<file path="config.mk">
export PLATFORM = ihp-sg13g2
export DESIGN_NAME = trigger_conditioner
export DESIGN_NICKNAME = d
export VERILOG_FILES = /design/src/rtl/glitch_pkg.sv /design/src/rtl/trigger_filter.sv /design/src/rtl/trigger_conditioner.sv
export SDC_FILE = /design/constraint.sdc
export NUM_CORES = 1
export LEC_CHECK = 0
export BUFFER_PORTS_ARGS = -buffer_cell sg13g2_buf_4
export CAP_MARGIN = 30
export CORE_MARGIN = 24
export CORE_UTILIZATION = 62
export CTS_CLUSTER_DIAMETER = 100
export DETAILED_ROUTE_END_ITERATION = 8
export GPL_ROUTABILITY_DRIVEN = 0
export PLACE_DENSITY = 0.95
export SETUP_SLACK_MARGIN = 0.2
export SYNTH_ARGS = -nofsm -noshare
export SYNTH_HDL_FRONTEND = slang
export SYNTH_HIERARCHICAL = 1
export SYNTH_SLANG_ARGS = --single-unit
</file>
<file path="constraint.sdc">
create_clock -name clk -period 3.8 [get_ports clk]
set_clock_uncertainty 0.05 [all_clocks]
set_input_delay 0 -clock clk [delete_from_list [all_inputs] [get_ports clk]]
set_output_delay 0 -clock clk [all_outputs]
set_load 0.03 [all_outputs]
</file>
<file path="src/rtl/glitch_pkg.sv">
// Shared definitions for the glitch_control trigger path: edge-select encodings,
// the conditioner FSM states and the edge-qualification helper.
package glitch_pkg;

  localparam logic [1:0] EDGE_RISE = 2'b00;
  localparam logic [1:0] EDGE_FALL = 2'b01;
  localparam logic [1:0] EDGE_BOTH = 2'b10;

  typedef enum logic {
    ST_IDLE  = 1'b0,
    ST_ARMED = 1'b1
  } state_t;

  // The reserved encoding 2'b11 behaves like rising.
  function automatic logic edge_qualifies(input logic [1:0] sel,
                                          input logic       rise,
                                          input logic       fall);
    logic q;
    case (sel)
      EDGE_FALL: q = fall;
      EDGE_BOTH: q = rise | fall;
      default:   q = rise;
    endcase
    return q;
  endfunction

endpackage

</file>
<file path="src/rtl/trigger_filter.sv">
// Synchronizes the raw trigger pin and deglitches it: a new level is accepted only
// after it has been seen flen+1 consecutive cycles, producing one-cycle edge events.
module trigger_filter #(
  parameter int SYNC_STAGES = 2,
  parameter int FILTER_W    = 8
) (
  input  logic                clk,
  input  logic                rst_n,
  input  logic                trigger_i,
  input  logic [FILTER_W-1:0] flen,
  output logic                filt,
  output logic                rise_evt,
  output logic                fall_evt
);

  logic [SYNC_STAGES-1:0] sync_chain_r;
  logic [FILTER_W-1:0]    cnt_r;
  logic                   filt_r;
  logic                   sync_s;
  logic                   differ_s;
  logic                   settle_s;

  // Metastability chain; the oldest stage feeds the filter.
  always_ff @(posedge clk or negedge rst_n) begin
    if (!rst_n) begin
      sync_chain_r <= '0;
    end else begin
      sync_chain_r <= {sync_chain_r[SYNC_STAGES-2:0], trigger_i};
    end
  end

  assign sync_s = sync_chain_r[SYNC_STAGES-1];

  // A counter left above a newly latched shorter flen still settles.
  always_comb begin
    differ_s = (sync_s != filt_r);
    settle_s = differ_s && (cnt_r >= flen);
  end

  // Stability counter and accepted level.
  always_ff @(posedge clk or negedge rst_n) begin
    if (!rst_n) begin
      cnt_r  <= '0;
      filt_r <= 1'b0;
    end else if (settle_s) begin
      cnt_r  <= '0;
      filt_r <= sync_s;
    end else if (differ_s) begin
      cnt_r  <= cnt_r + {{(FILTER_W-1){1'b0}}, 1'b1};
    end else begin
      cnt_r  <= '0;
    end
  end

  assign filt     = filt_r;
  assign rise_evt = settle_s & sync_s;
  assign fall_evt = settle_s & ~sync_s;

endmodule

</file>
<file path="src/rtl/trigger_conditioner.sv">
// Turns the raw target trigger pin into a single-cycle strobe fired on the Nth
// qualifying filtered edge after arming.
module trigger_conditioner
  import glitch_pkg::*;
#(
  parameter int SYNC_STAGES = 2,
  parameter int FILTER_W    = 8,
  parameter int COUNT_W     = 16
) (
  input  logic                clk,
  input  logic                rst_n,
  input  logic                trigger_i,
  input  logic                arm_i,
  input  logic                disarm_i,
  input  logic [1:0]          edge_sel_i,
  input  logic [FILTER_W-1:0] filter_len_i,
  input  logic [COUNT_W-1:0]  edge_count_i,
  output logic                trigger_o,
  output logic                armed_o,
  output logic [COUNT_W-1:0]  edges_seen_o
);

  localparam logic [COUNT_W-1:0] CNT_ONE = {{(COUNT_W-1){1'b0}}, 1'b1};

  state_t               state_r;
  state_t               state_nxt;
  logic [FILTER_W-1:0]  flen_r;
  logic [1:0]           sel_r;
  logic [COUNT_W-1:0]   target_r;
  logic [COUNT_W-1:0]   edges_r;
  logic [COUNT_W-1:0]   edges_nxt;
  logic [COUNT_W-1:0]   edges_inc_s;
  logic [COUNT_W-1:0]   target_s;
  logic                 trig_r;
  logic                 trig_nxt;
  logic                 armed_r;
  logic                 latch_s;
  logic                 qual_s;
  logic                 rise_s;
  logic                 fall_s;
  // Only the edge events are consumed here; the level itself is left for debug.
  logic                 filt_level_unused_s;

  trigger_filter #(
    .SYNC_STAGES (SYNC_STAGES),
    .FILTER_W    (FILTER_W)
  ) u_filter (
    .clk       (clk),
    .rst_n     (rst_n),
    .trigger_i (trigger_i),
    .flen      (flen_r),
    .filt      (filt_level_unused_s),
    .rise_evt  (rise_s),
    .fall_evt  (fall_s)
  );

  assign qual_s      = edge_qualifies(sel_r, rise_s, fall_s);
  assign edges_inc_s = (edges_r == {COUNT_W{1'b1}}) ? edges_r : (edges_r + CNT_ONE);
  assign target_s    = (edge_count_i == {COUNT_W{1'b0}}) ? CNT_ONE : edge_count_i;

  // Next-state: disarm beats both arm and a final edge.
  always_comb begin
    state_nxt = state_r;
    edges_nxt = edges_r;
    trig_nxt  = 1'b0;
    latch_s   = 1'b0;
    case (state_r)
      ST_IDLE: begin
        if (arm_i && !disarm_i) begin
          latch_s   = 1'b1;
          edges_nxt = '0;
          state_nxt = ST_ARMED;
        end else begin
          state_nxt = ST_IDLE;
        end
      end
      ST_ARMED: begin
        if (disarm_i) begin
          state_nxt = ST_IDLE;
        end else if (qual_s) begin
          edges_nxt = edges_inc_s;
          if (edges_inc_s == target_r) begin
            trig_nxt  = 1'b1;
            state_nxt = ST_IDLE;
          end else begin
            state_nxt = ST_ARMED;
          end
        end else begin
          state_nxt = ST_ARMED;
        end
      end
      default: state_nxt = ST_IDLE;
    endcase
  end

  // State, counter and registered outputs.
  always_ff @(posedge clk or negedge rst_n) begin
    if (!rst_n) begin
      state_r <= ST_IDLE;
      edges_r <= '0;
      trig_r  <= 1'b0;
      armed_r <= 1'b0;
    end else begin
      state_r <= state_nxt;
      edges_r <= edges_nxt;
      trig_r  <= trig_nxt;
      armed_r <= (state_nxt == ST_ARMED);
    end
  end

  // Configuration is captured only on an accepted arm.
  always_ff @(posedge clk or negedge rst_n) begin
    if (!rst_n) begin
      flen_r   <= '0;
      sel_r    <= EDGE_RISE;
      target_r <= '0;
    end else if (latch_s) begin
      flen_r   <= filter_len_i;
      sel_r    <= edge_sel_i;
      target_r <= target_s;
    end else begin
      flen_r   <= flen_r;
      sel_r    <= sel_r;
      target_r <= target_r;
    end
  end

  assign trigger_o    = trig_r;
  assign armed_o      = armed_r;
  assign edges_seen_o = edges_r;

endmodule

</file>
==> flow_summary_export.csv, run 1 <==
group,metric,value,unit
sta,slew_headroom,71.5,%
pwr,comb_power_share,15.4,%
critical_path,start_kind,"flip-flop",
pwr,p_int,1.06,mW
sta,slew_viol_final,0,
critical_path,rrSetupSlack,1.60,ns
clock_network,cts_tree,"done",
sta,fmaxAchievable,455,MHz
synthesis,synth.distinct_cells,34,
synthesis,ys_warn_count,4,
floorplan,core_area,9210,µm²
cells_and_area,fin_util,78.4,%
pwr,p_per_area,185,nW/µm²
pwr,power.leakage,182,nW
routing,dr_total_vias,3212,
sta,rsz0062_at_grt,"no",
sta,setup_viol,0,
critical_path,cp.arrival,2.26,ns
clock_network,cts_setup_buffers,0,
critical_path,r2r-end,"edges_seen_o[9]$_DFFE_PN0P_",
clock_network,cts.sinks,55,
pwr,vdd_drop_max,2290,µV
clock_network,clock_latency,0.24,ns
cells_and_area,fillCellCount,354,
critical_path,cp.required,3.86,ns
cells_and_area,nNetsFinal,481,
global_routing,grt_use_metal3,12.0,%
pwr,p_clk_share,16.5,%
sta,final-hold-violation-count,0,
synthesis,avgSynthCellArea,16.6,µm²
status,outcome,"completed",
floorplan,num_io_pins,49,
sta,drv_fanout,0,
routing,drc,0,
synthesis,synth_area,5890,µm²
min_path,min_path_type,"in2reg",
global_routing,track_usage,8.88,%
routing,vias_per_cell,7.15,
synthesis,yosysSeqAreaShare,45.8,%
global_routing,grtUsagemetal2,24.6,%
critical_path,worst-path-max-fanout,6,
cells_and_area,syn_to_final_growth,22.6,%
clock_network,clockRootBuffer,"buf_4",
place,numPortBuffers,48,
pwr,seq_power_share,68.1,%
global_routing,grt.busiest_layer,"Metal2",
routing,wl_per_cell,30.2,µm
place,placed_cell_area,6600,µm²
floorplan,initial_core_util,64.0,%
sta,period_minus_slack,2.20,ns
global_routing,antenna_found_initial,0,
pwr,p_sw_share,20.4,%
flow_run,drv_cap,0,
cells_and_area,layout.cells.non_filler,449,
cells_and_area,diodes,0,
cells_and_area,drive_above_1_share,15.8,%
routing,postRouteAntennaNets,0,
min_path,hold_path.startpoint,"disarm_i",
global_routing,grt_use_metal4,0.601,%
global_routing,grt_max_degree,9,
clock_network,cts_buffer_depth,2,
place,dp_hpwl,9470,µm
place,dp.cells,409,
clock_network,htreeDepth,3,
global_routing,grt_pass1_vias,3086,
routing,dr.pass1.iters,4,
floorplan,n_tap_cell,0,
global_routing,grt_pass1_wl,21500,µm
sta,finalCritPeriodShare,57.9,%
synthesis,syn_inst,354,
min_path,worstHoldEndpoint,"trigger_o$_DFF_PN0_",
floorplan,die_y,145,µm
floorplan,die_x,145,µm
floorplan,die_area,21200,µm²
floorplan,rows,25,
critical_path,r2r_cells,13,
routing,drt-initial-drc-count,344,
min_path,hold_depth,5,
critical_path,crit_path_end_kind,"flip-flop",
critical_path,critPathKind,"reg2reg",
synthesis,ys_ff_latch,55,
clock_network,clkSlewWorstSetupHoldPaths,0.06,ns
routing,wirelength,13600,µm
clock_network,numCtsBuffers,9,
global_routing,overflow,0,
pwr,p_switching,0.272,mW
sta,fin_tns_setup,0,ns
synthesis,synth_nets,385,
sta,worst_slew_pin_slew,0.714,ns
sta,hold_slack,0.0492,ns
cells_and_area,fin_area,7220,µm²
synthesis,synth_flop_cell,"dfrbpq_1",
critical_path,regToRegStartpoint,"u_filter/cnt_r[0]$_DFF_PN0_",
-- repair_timing --
item	CTS	global route
endpoints found under the hold margin	34	0
resized for setup	0	0
hold buffers	30	0
-- worst max-delay path by stage --
stage / start / to / depth (start not counted)
after floorplan: u_filter/cnt_r[0]$_DFF_PN0_ / edges_seen_o[14]$_DFFE_PN0P_ / 12
after global placement: u_filter/cnt_r[0]$_DFF_PN0_ / edges_seen_o[9]$_DFFE_PN0P_ / 13
final: u_filter/cnt_r[0]$_DFF_PN0_ / edges_seen_o[9]$_DFFE_PN0P_ / 13
after CTS: u_filter/cnt_r[0]$_DFF_PN0_ / edges_seen_o[9]$_DFFE_PN0P_ / 13
after global routing: u_filter/cnt_r[2]$_DFF_PN0_ / edges_seen_o[9]$_DFFE_PN0P_ / 13
after detailed placement: u_filter/cnt_r[0]$_DFF_PN0_ / edges_seen_o[9]$_DFFE_PN0P_ / 13
-- power groups by stage --
stage | logic (mW) | clock network [mW] | registers [mW]
floorplan | 0.128 | 0 | 0.906
global placement | 0.169 | 0 | 0.916
detailed placement | 0.177 | 0 | 0.920
CTS | 0.198 | 0.214 | 0.909
global route | 0.222 | 0.244 | 0.916
finish | 0.205 | 0.220 | 0.910
-- sequential cells by signal, indices dropped and copies added (netlist names) --
| name | count |
|---|---|
| u_filter/cnt_r | 8 |
| target_r | 16 |
| u_filter/filt | 1 |
| trigger_o | 1 |
| armed_o | 1 |
| flen_r | 8 |
| sel_r | 2 |
| u_filter/sync_chain_r | 2 |
| edges_seen_o | 16 |
-- stage by stage --
step                      power, mW  setup slack, ns
after detailed placement       1.10             1.69
after global placement         1.09             1.84
final                          1.34             1.60
after CTS                      1.32             1.67
after floorplan                1.03             2.08
after global routing           1.38             1.41
-- cell families (layout without fill, tap and decap cells) --
| kind of cell | after synthesis | count (layout) | synth area share, % |
|---|---|---|---|
| buffers and inverters | 35 | 130 | 4.59 |
| AO/OA/AOI/OAI | 58 | 58 | 10.7 |
| XOR/XNOR | 24 | 24 | 5.92 |
| AND/OR/NAND/NOR | 154 | 154 | 24.5 |
| multiplexers | 28 | 28 | 8.63 |
| flip-flops | 55 | 55 | 45.8 |
-- cell usage after synthesis (8+ instances only) --
cell	n	area, µm²
nand4_1	12	131
xor2_1	12	174
nand3_1	11	99.8
nand2b_1	15	136
nor2_1	28	203
and2_1	10	90.7
inv_1	20	109
o21ai_1	19	172
nor3_1	9	81.6
buf_1	8	58.1
dfrbpq_1	55	2690
mux2_1	28	508
nor2_2	9	98.0
a21oi_1	16	145
nor2b_1	13	118
xnor2_1	12	174
a221oi_1	16	232
nand2_1	21	152
-- layout make-up --
type,instances,area (µm²),share of cell area (%)
clock buffers,9,131,1.81
flip-flops and latches,55,2690,37.3
inverters,21,127,1.76
multi-input cells,264,2920,40.5
clock inverters,1,5.44,0.0754
repair buffers,99,1340,18.5
-- routing by layer --
layer | wire [µm] | vias up
Metal5 | 86 | -
Metal4 | 1120 | 10
Metal3 | 5330 | 195
Metal2 | 7020 | 1524
Metal1 | - | 1483
-- placed cells by master (no fill, tap or decap), types with 10 or more instances in the layout --
cell,count
a21oi_1,16
a221oi_1,16
and2_1,10
buf_1,21
buf_4,57
dfrbpq_1,55
dlygate4sd3_1,30
inv_1,21
mux2_1,28
nand2_1,21
nand2b_1,15
nand3_1,11
nand4_1,12
nor2_1,28
nor2b_1,13
o21ai_1,19
xnor2_1,12
xor2_1,12
-- critical path: stages (launching register included) --
cell and delay, ns:
dfrbpq_1 0.26, nor2b_2 0.06, a221oi_1 0.15, a221oi_1 0.18, o21ai_1 0.14, nor2b_1 0.14
nor2b_1 0.12, o21ai_1 0.09, a21oi_1 0.17, buf_1 0.18, nand2_1 0.15, nor2_1 0.18
and3_1 0.17, nor3_1 0.04
No activity file was read; power rests on OpenSTA's default activity.
==> run 2, diff against run 1 <==
- CORE_UTILIZATION: 62 -> 58
- PLACE_DENSITY: 0.95 -> 0.91
- clock period: 3.8 -> 2.2 ns (I/O delays scaled with it)
==> run 2 against run 1 <==
Compared with the run above: sequential share of layout area down 0.69 points; via count about the same; die area up 4.6%; fmax up 12%; wire length down 1.0%; sequential power up 73%; global-route usage down 0.59 points; register-to-register slack worse by 1.4 ns.
==> flow_summary_export.csv, run 2 (same netlist as run 1, synthesis figures left out) <==
group,metric,value,unit
status,outcome,"completed",
cells_and_area,diodes,0,
clock_network,htreeDepth,3,
clock_network,clockRootBuffer,"buf_4",
cells_and_area,fillCellCount,387,
clock_network,cts_buffer_depth,2,
critical_path,slowest_delay,0.23,ns
clock_network,clkSlewWorstSetupHoldPaths,0.06,ns
routing,drt-initial-drc-count,420,
cells_and_area,ff_latch_area,2720,µm²
global_routing,overflow,0,
cells_and_area,drive_above_1_share,19.2,%
critical_path,worst-path-max-fanout,4,
cells_and_area,syn_to_final_growth,25.9,%
floorplan,core_area,9860,µm²
sta,drv_fanout,0,
pwr,finalPower,2.30,mW
pwr,p_sw_share,19.7,%
sta,finalCritPeriodShare,89.0,%
global_routing,grt_pass1_wl,20500,µm
routing,wirelength,13400,µm
global_routing,antenna_found_initial,0,
routing,vias_per_cell,6.87,
pwr,vdd_drop_max,3940,µV
routing,dr_total_vias,3215,
cells_and_area,fin_area,7420,µm²
sta,slew_headroom,74.2,%
sta,rsz0062_at_grt,"yes",
routing,drc,0,
floorplan,die_y,149,µm
cells_and_area,multi_input_area,2940,µm²
sta,fin_tns_setup,0,ns
pwr,seq_power_share,68.0,%
sta,period_minus_slack,1.96,ns
clock_network,cts_tree,"done",
cells_and_area,mostFrequentLayoutCells,"buf_4, dfrbpq_1, buf_1, dlygate4sd3_1, mux2_1",
pwr,p_int,1.85,mW
critical_path,crit_path_end_kind,"flip-flop",
global_routing,track_usage,8.30,%
floorplan,die_area,22100,µm²
clock_network,numCtsBuffers,9,
place,dp_hpwl,9340,µm
min_path,min_path_type,"in2reg",
flow_run,drv_cap,0,
critical_path,slowest_stage,"dfrbpq_2",
critical_path,cp.arrival,2.03,ns
cells_and_area,nNetsFinal,500,
pwr,comb_power_share,16.0,%
critical_path,crit_chain,"nand2b_1 -> nand4_1 -> or2_1 -> o21ai_1 -> nor2b_2 -> nor2b_2 -> o21ai_1 -> a221oi_1 -> nand4_1 -> nor4_2 -> and2_1",
routing,postRouteAntennaNets,0,
sta,worst_slew_pin_slew,0.647,ns
pwr,p_switching,0.455,mW
clock_network,clock_latency,0.24,ns
clock_network,cts.sinks,55,
sta,final-hold-violation-count,0,
sta,fmaxAchievable,511,MHz
critical_path,cp.required,2.27,ns
cells_and_area,layout_commonest_cell,"buf_4",
pwr,p_clk_share,16.0,%
routing,dr.pass1.iters,4,
global_routing,grt_max_degree,9,
routing,wl_per_cell,28.7,µm
critical_path,start_kind,"flip-flop",
pwr,power.leakage,215,nW
floorplan,n_tap_cell,0,
sta,hold_slack,0.0643,ns
floorplan,num_io_pins,49,
pwr,p_per_area,310,nW/µm²
sta,slew_viol_final,0,
place,placed_cell_area,6640,µm²
critical_path,critPathKind,"reg2reg",
floorplan,initial_core_util,59.7,%
floorplan,rows,26,
floorplan,die_x,149,µm
sta,setup_viol,0,
critical_path,rrSetupSlack,0.24,ns
global_routing,grt_pass1_vias,3002,
place,numPortBuffers,48,
[run 2: changes by cell type in the layout (fill, tap and decap cells not counted), moves of 2 or more]
cell      before  now
nor2b_2        1    3
dfrbpq_1      55   43
dfrbpq_2       0   12
buf_1         21   37
buf_2          0    2
nor2b_1       13   11
[run 2: critical path, delay by kind of cell, from the launching register on]
family / cells / cell delay (ns)
AOI/OAI and AO/OA: 3 / 0.41
DFF: 1 / 0.23
and+or+nand+nor: 8 / 1.15
[run 2: layer usage]
layer / global-route usage [%] / up-vias / part of all wire, % / wire length, µm
Metal3: 11.2 / 204 / 40 / 5380
Metal4: 0.694 / 0 / 8.8 / 1180
Metal5: 0 / - / 0 / 0
Metal2: 22.8 / 1491 / 51 / 6860
Metal1: - / 1520 / - / -
[run 2: layout make-up]
cell class                      count  area share (%)
Clock inverter                      1          0.0734
Timing Repair Buffer              118            20.2
Sequential cell                    55            36.6
Clock buffer                        9            1.76
Multi-Input combinational cell    264            39.7
Inverter                           21            1.71
[run 2: timing repair]
item                       CTS  global route
setup endpoints to repair    1            17
gates cloned                 0             0
hold buffers                30             0
hold endpoints to repair    32             0
setup buffers                0            13
resized for setup            1            17
pin swaps                    0            12
[run 2: metrics by stage]
step / utilization [%] / setup slack [ns] / cells
6_report: 75.2 / 0.243 / 468
5_1_grt: 75.2 / 0.106 / 468
4_1_cts: 73.7 / 0.203 / 455
3_5_place_dp: 67.3 / 0.211 / 415
3_3_place_gp: 67.3 / 0.302 / 415
2_1_floorplan: - / 0.484 / 354
[run 2: worst paths after layout]
path,startpoint,end,depth (start not counted)
worst min-delay path,disarm_i,trigger_o$_DFF_PN0_,5
worst max-delay path,u_filter/cnt_r[6]$_DFF_PN0_,trigger_o$_DFF_PN0_,11
max in group asynchronous,rst_n,u_filter/cnt_r[5]$_DFF_PN0_,4
min in group asynchronous,rst_n,target_r[12]$_DFFE_PN0P_,2
worst max register to register,u_filter/cnt_r[6]$_DFF_PN0_,trigger_o$_DFF_PN0_,11
worst min register to register,u_filter/sync_chain_r[0]$_DFF_PN0_,u_filter/sync_chain_r[1]$_DFF_PN0_,0
[run 2: power groups by stage]
stage	Clock (mW)	Sequential, mW	Combinational, mW
after floorplan	0	1.56	0.222
final	0.367	1.57	0.369
after global routing	0.410	1.58	0.399
after detailed placement	0	1.59	0.303
after CTS	0.369	1.57	0.338
after global placement	0	1.58	0.291
==> run 3, diff against run 2 <==
- CORE_MARGIN: 24 -> default
- SETUP_SLACK_MARGIN: 0.2 -> default
==> run 3 against run 2 <==
Compared with the run above: final cell count shrank 3.0%; final area shrank 1.8%; non-clock buffer count shrank 14; worst setup slack lost 0.085 ns; sequential cell count is the same; die area shrank 17%; critical path type unchanged; critical endpoint unchanged.
==> flow_summary_export.csv, run 3 (same netlist as run 1, synthesis figures left out) <==
group,metric,value,unit
pwr,vdd_drop_max,2650,µV
place,numPortBuffers,48,
sta,drv_fanout,0,
cells_and_area,fillCellCount,396,
sta,slew_viol_final,0,
critical_path,critPathKind,"reg2reg",
clock_network,numCtsBuffers,9,
critical_path,worst-path-max-fanout,5,
pwr,p_int,1.84,mW
sta,finalCritPeriodShare,92.8,%
pwr,p_per_area,316,nW/µm²
global_routing,grt_pass1_wl,21100,µm
sta,period_minus_slack,2.04,ns
routing,dr.pass1.iters,4,
routing,wl_per_cell,29.7,µm
pwr,power.leakage,222,nW
clock_network,cts_tree,"done",
floorplan,rows,26,
routing,vias_per_cell,7.08,
sta,fin_tns_setup,0,ns
clock_network,clock_latency,0.24,ns
clock_network,htreeDepth,3,
flow_run,drv_cap,0,
pwr,p_clk_share,16.0,%
floorplan,die_area,18400,µm²
floorplan,die_y,136,µm
floorplan,die_x,136,µm
critical_path,start_kind,"flip-flop",
routing,wirelength,13500,µm
cells_and_area,nNetsFinal,486,
clock_network,cts.sinks,55,
floorplan,n_tap_cell,0,
critical_path,regToRegStartpoint,"u_filter/cnt_r[5]$_DFF_PN0_",
critical_path,crit_path_end_kind,"flip-flop",
sta,final-hold-violation-count,0,
status,outcome,"completed",
place,placed_cell_area,6630,µm²
cells_and_area,diodes,0,
sta,slew_headroom,72.0,%
sta,fmaxAchievable,490,MHz
critical_path,cp.arrival,2.11,ns
min_path,min_path_type,"in2reg",
cells_and_area,syn_to_final_growth,23.7,%
place,pre_cts_slack,0.157,ns
floorplan,core_area,9860,µm²
clock_network,clkSlewWorstSetupHoldPaths,0.05,ns
place,dp_hpwl,9270,µm
cells_and_area,fin_util,73.9,%
floorplan,num_io_pins,49,
global_routing,grt_pass1_vias,3171,
cells_and_area,layout_commonest_cell,"buf_4",
sta,rsz0062_at_grt,"no",
cells_and_area,fin_area,7280,µm²
global_routing,track_usage,10.2,%
cells_and_area,mostFrequentLayoutCells,"buf_4, dfrbpq_1, dlygate4sd3_1, mux2_1, nor2_1",
cells_and_area,drive_above_1_share,17.6,%
pwr,p_switching,0.463,mW
floorplan,initial_core_util,59.7,%
routing,drt-initial-drc-count,326,
pwr,comb_power_share,15.6,%
clock_network,clockRootBuffer,"buf_4",
routing,dr_total_vias,3215,
sta,setup_viol,0,
pwr,seq_power_share,68.4,%
critical_path,cp.required,2.27,ns
routing,postRouteAntennaNets,0,
pwr,p_sw_share,20.1,%
routing,drc,0,
min_path,hold_depth,5,
min_path,worstHoldEndpoint,"trigger_o$_DFF_PN0_",
global_routing,grt_max_degree,9,
sta,worst_slew_pin_slew,0.701,ns
min_path,hold_path.startpoint,"disarm_i",
sta,fin_ws,0.158,ns
sta,hold_slack,0.0952,ns
clock_network,cts_buffer_depth,2,
global_routing,antenna_found_initial,0,
critical_path,r2r-end,"trigger_o$_DFF_PN0_",
global_routing,overflow,0,
critical_path,r2r_cells,11,
critical_path,rrSetupSlack,0.16,ns
==> run 3: cell count changes in the layout (fill, tap and decap cells not counted) <==
cell	delta
buf_1	-15
nor2_1	+1
buf_2	+1
buf_4	+1
buf_8	-1
dfrbpq_2	-9
nor2_2	-1
dfrbpq_1	+9
nor2b_2	-1
nor2b_1	+1
==> run 3: worst max path at each step <==
stage,startpoint,end,cells past startpoint
finish,u_filter/cnt_r[5]$_DFF_PN0_,trigger_o$_DFF_PN0_,11
global route,u_filter/cnt_r[1]$_DFF_PN0_,trigger_o$_DFF_PN0_,11
global placement,u_filter/cnt_r[0]$_DFF_PN0_,edges_seen_o[12]$_DFFE_PN0P_,13
CTS,u_filter/cnt_r[0]$_DFF_PN0_,edges_seen_o[11]$_DFFE_PN0P_,13
floorplan,u_filter/cnt_r[0]$_DFF_PN0_,edges_seen_o[14]$_DFFE_PN0P_,12
detailed placement,u_filter/cnt_r[0]$_DFF_PN0_,edges_seen_o[11]$_DFFE_PN0P_,13
==> run 3: cell type report <==
cell class	count	area [µm²]	area share [%]
clock buffers	9	131	1.79
clock inverters	1	5.44	0.0747
inverters	21	127	1.74
multi-input cells	264	2930	40.3
flip-flops and latches	55	2700	37.1
repair buffers	104	1390	19.1
==> run 3: routing by layer <==
metal	share of wire, %	routed length [µm]	GRT usage, %	vias up
Metal1	-	-	-	1496
Metal2	52	6960	27.4	1523
Metal3	39	5280	14.1	188
Metal4	9.0	1210	0.972	8
Metal5	0.12	16	0	-
==> run 3: worst max-delay path: stages, from the launching register on <==
cell and delay [ns]:
dfrbpq_1 0.25, nand2b_1 0.11, nand4_1 0.13, or2_1 0.16, o21ai_1 0.12, nor2b_2 0.15, nor2b_1 0.13, o21ai_1 0.12
a221oi_1 0.18, nand4_1 0.15, nor4_2 0.23, and2_1 0.14
==> run 3: metrics by stage <==
step           std cells  total power, mW
6_report             454             2.30
5_1_grt              454             2.38
4_1_cts              453             2.27
3_5_place_dp         413             1.89
3_3_place_gp         413             1.87
2_1_floorplan        354             1.79
==> run 3: repair_timing <==
| action | in CTS | in global routing |
|---|---|---|
| hold buffers | 30 | 0 |
| resized for setup | 0 | 7 |
| setup endpoints to repair | 0 | 12 |
| hold endpoints to repair | 30 | 0 |
| setup buffers | 0 | 1 |
==> run 3: power groups by stage <==
stage / clock network, mW / logic (mW) / registers [mW]
finish: 0.368 / 0.360 / 1.58
global route: 0.403 / 0.387 / 1.58
CTS: 0.362 / 0.341 / 1.57
detailed placement: 0 / 0.304 / 1.59
global placement: 0 / 0.293 / 1.58
floorplan: 0 / 0.222 / 1.56
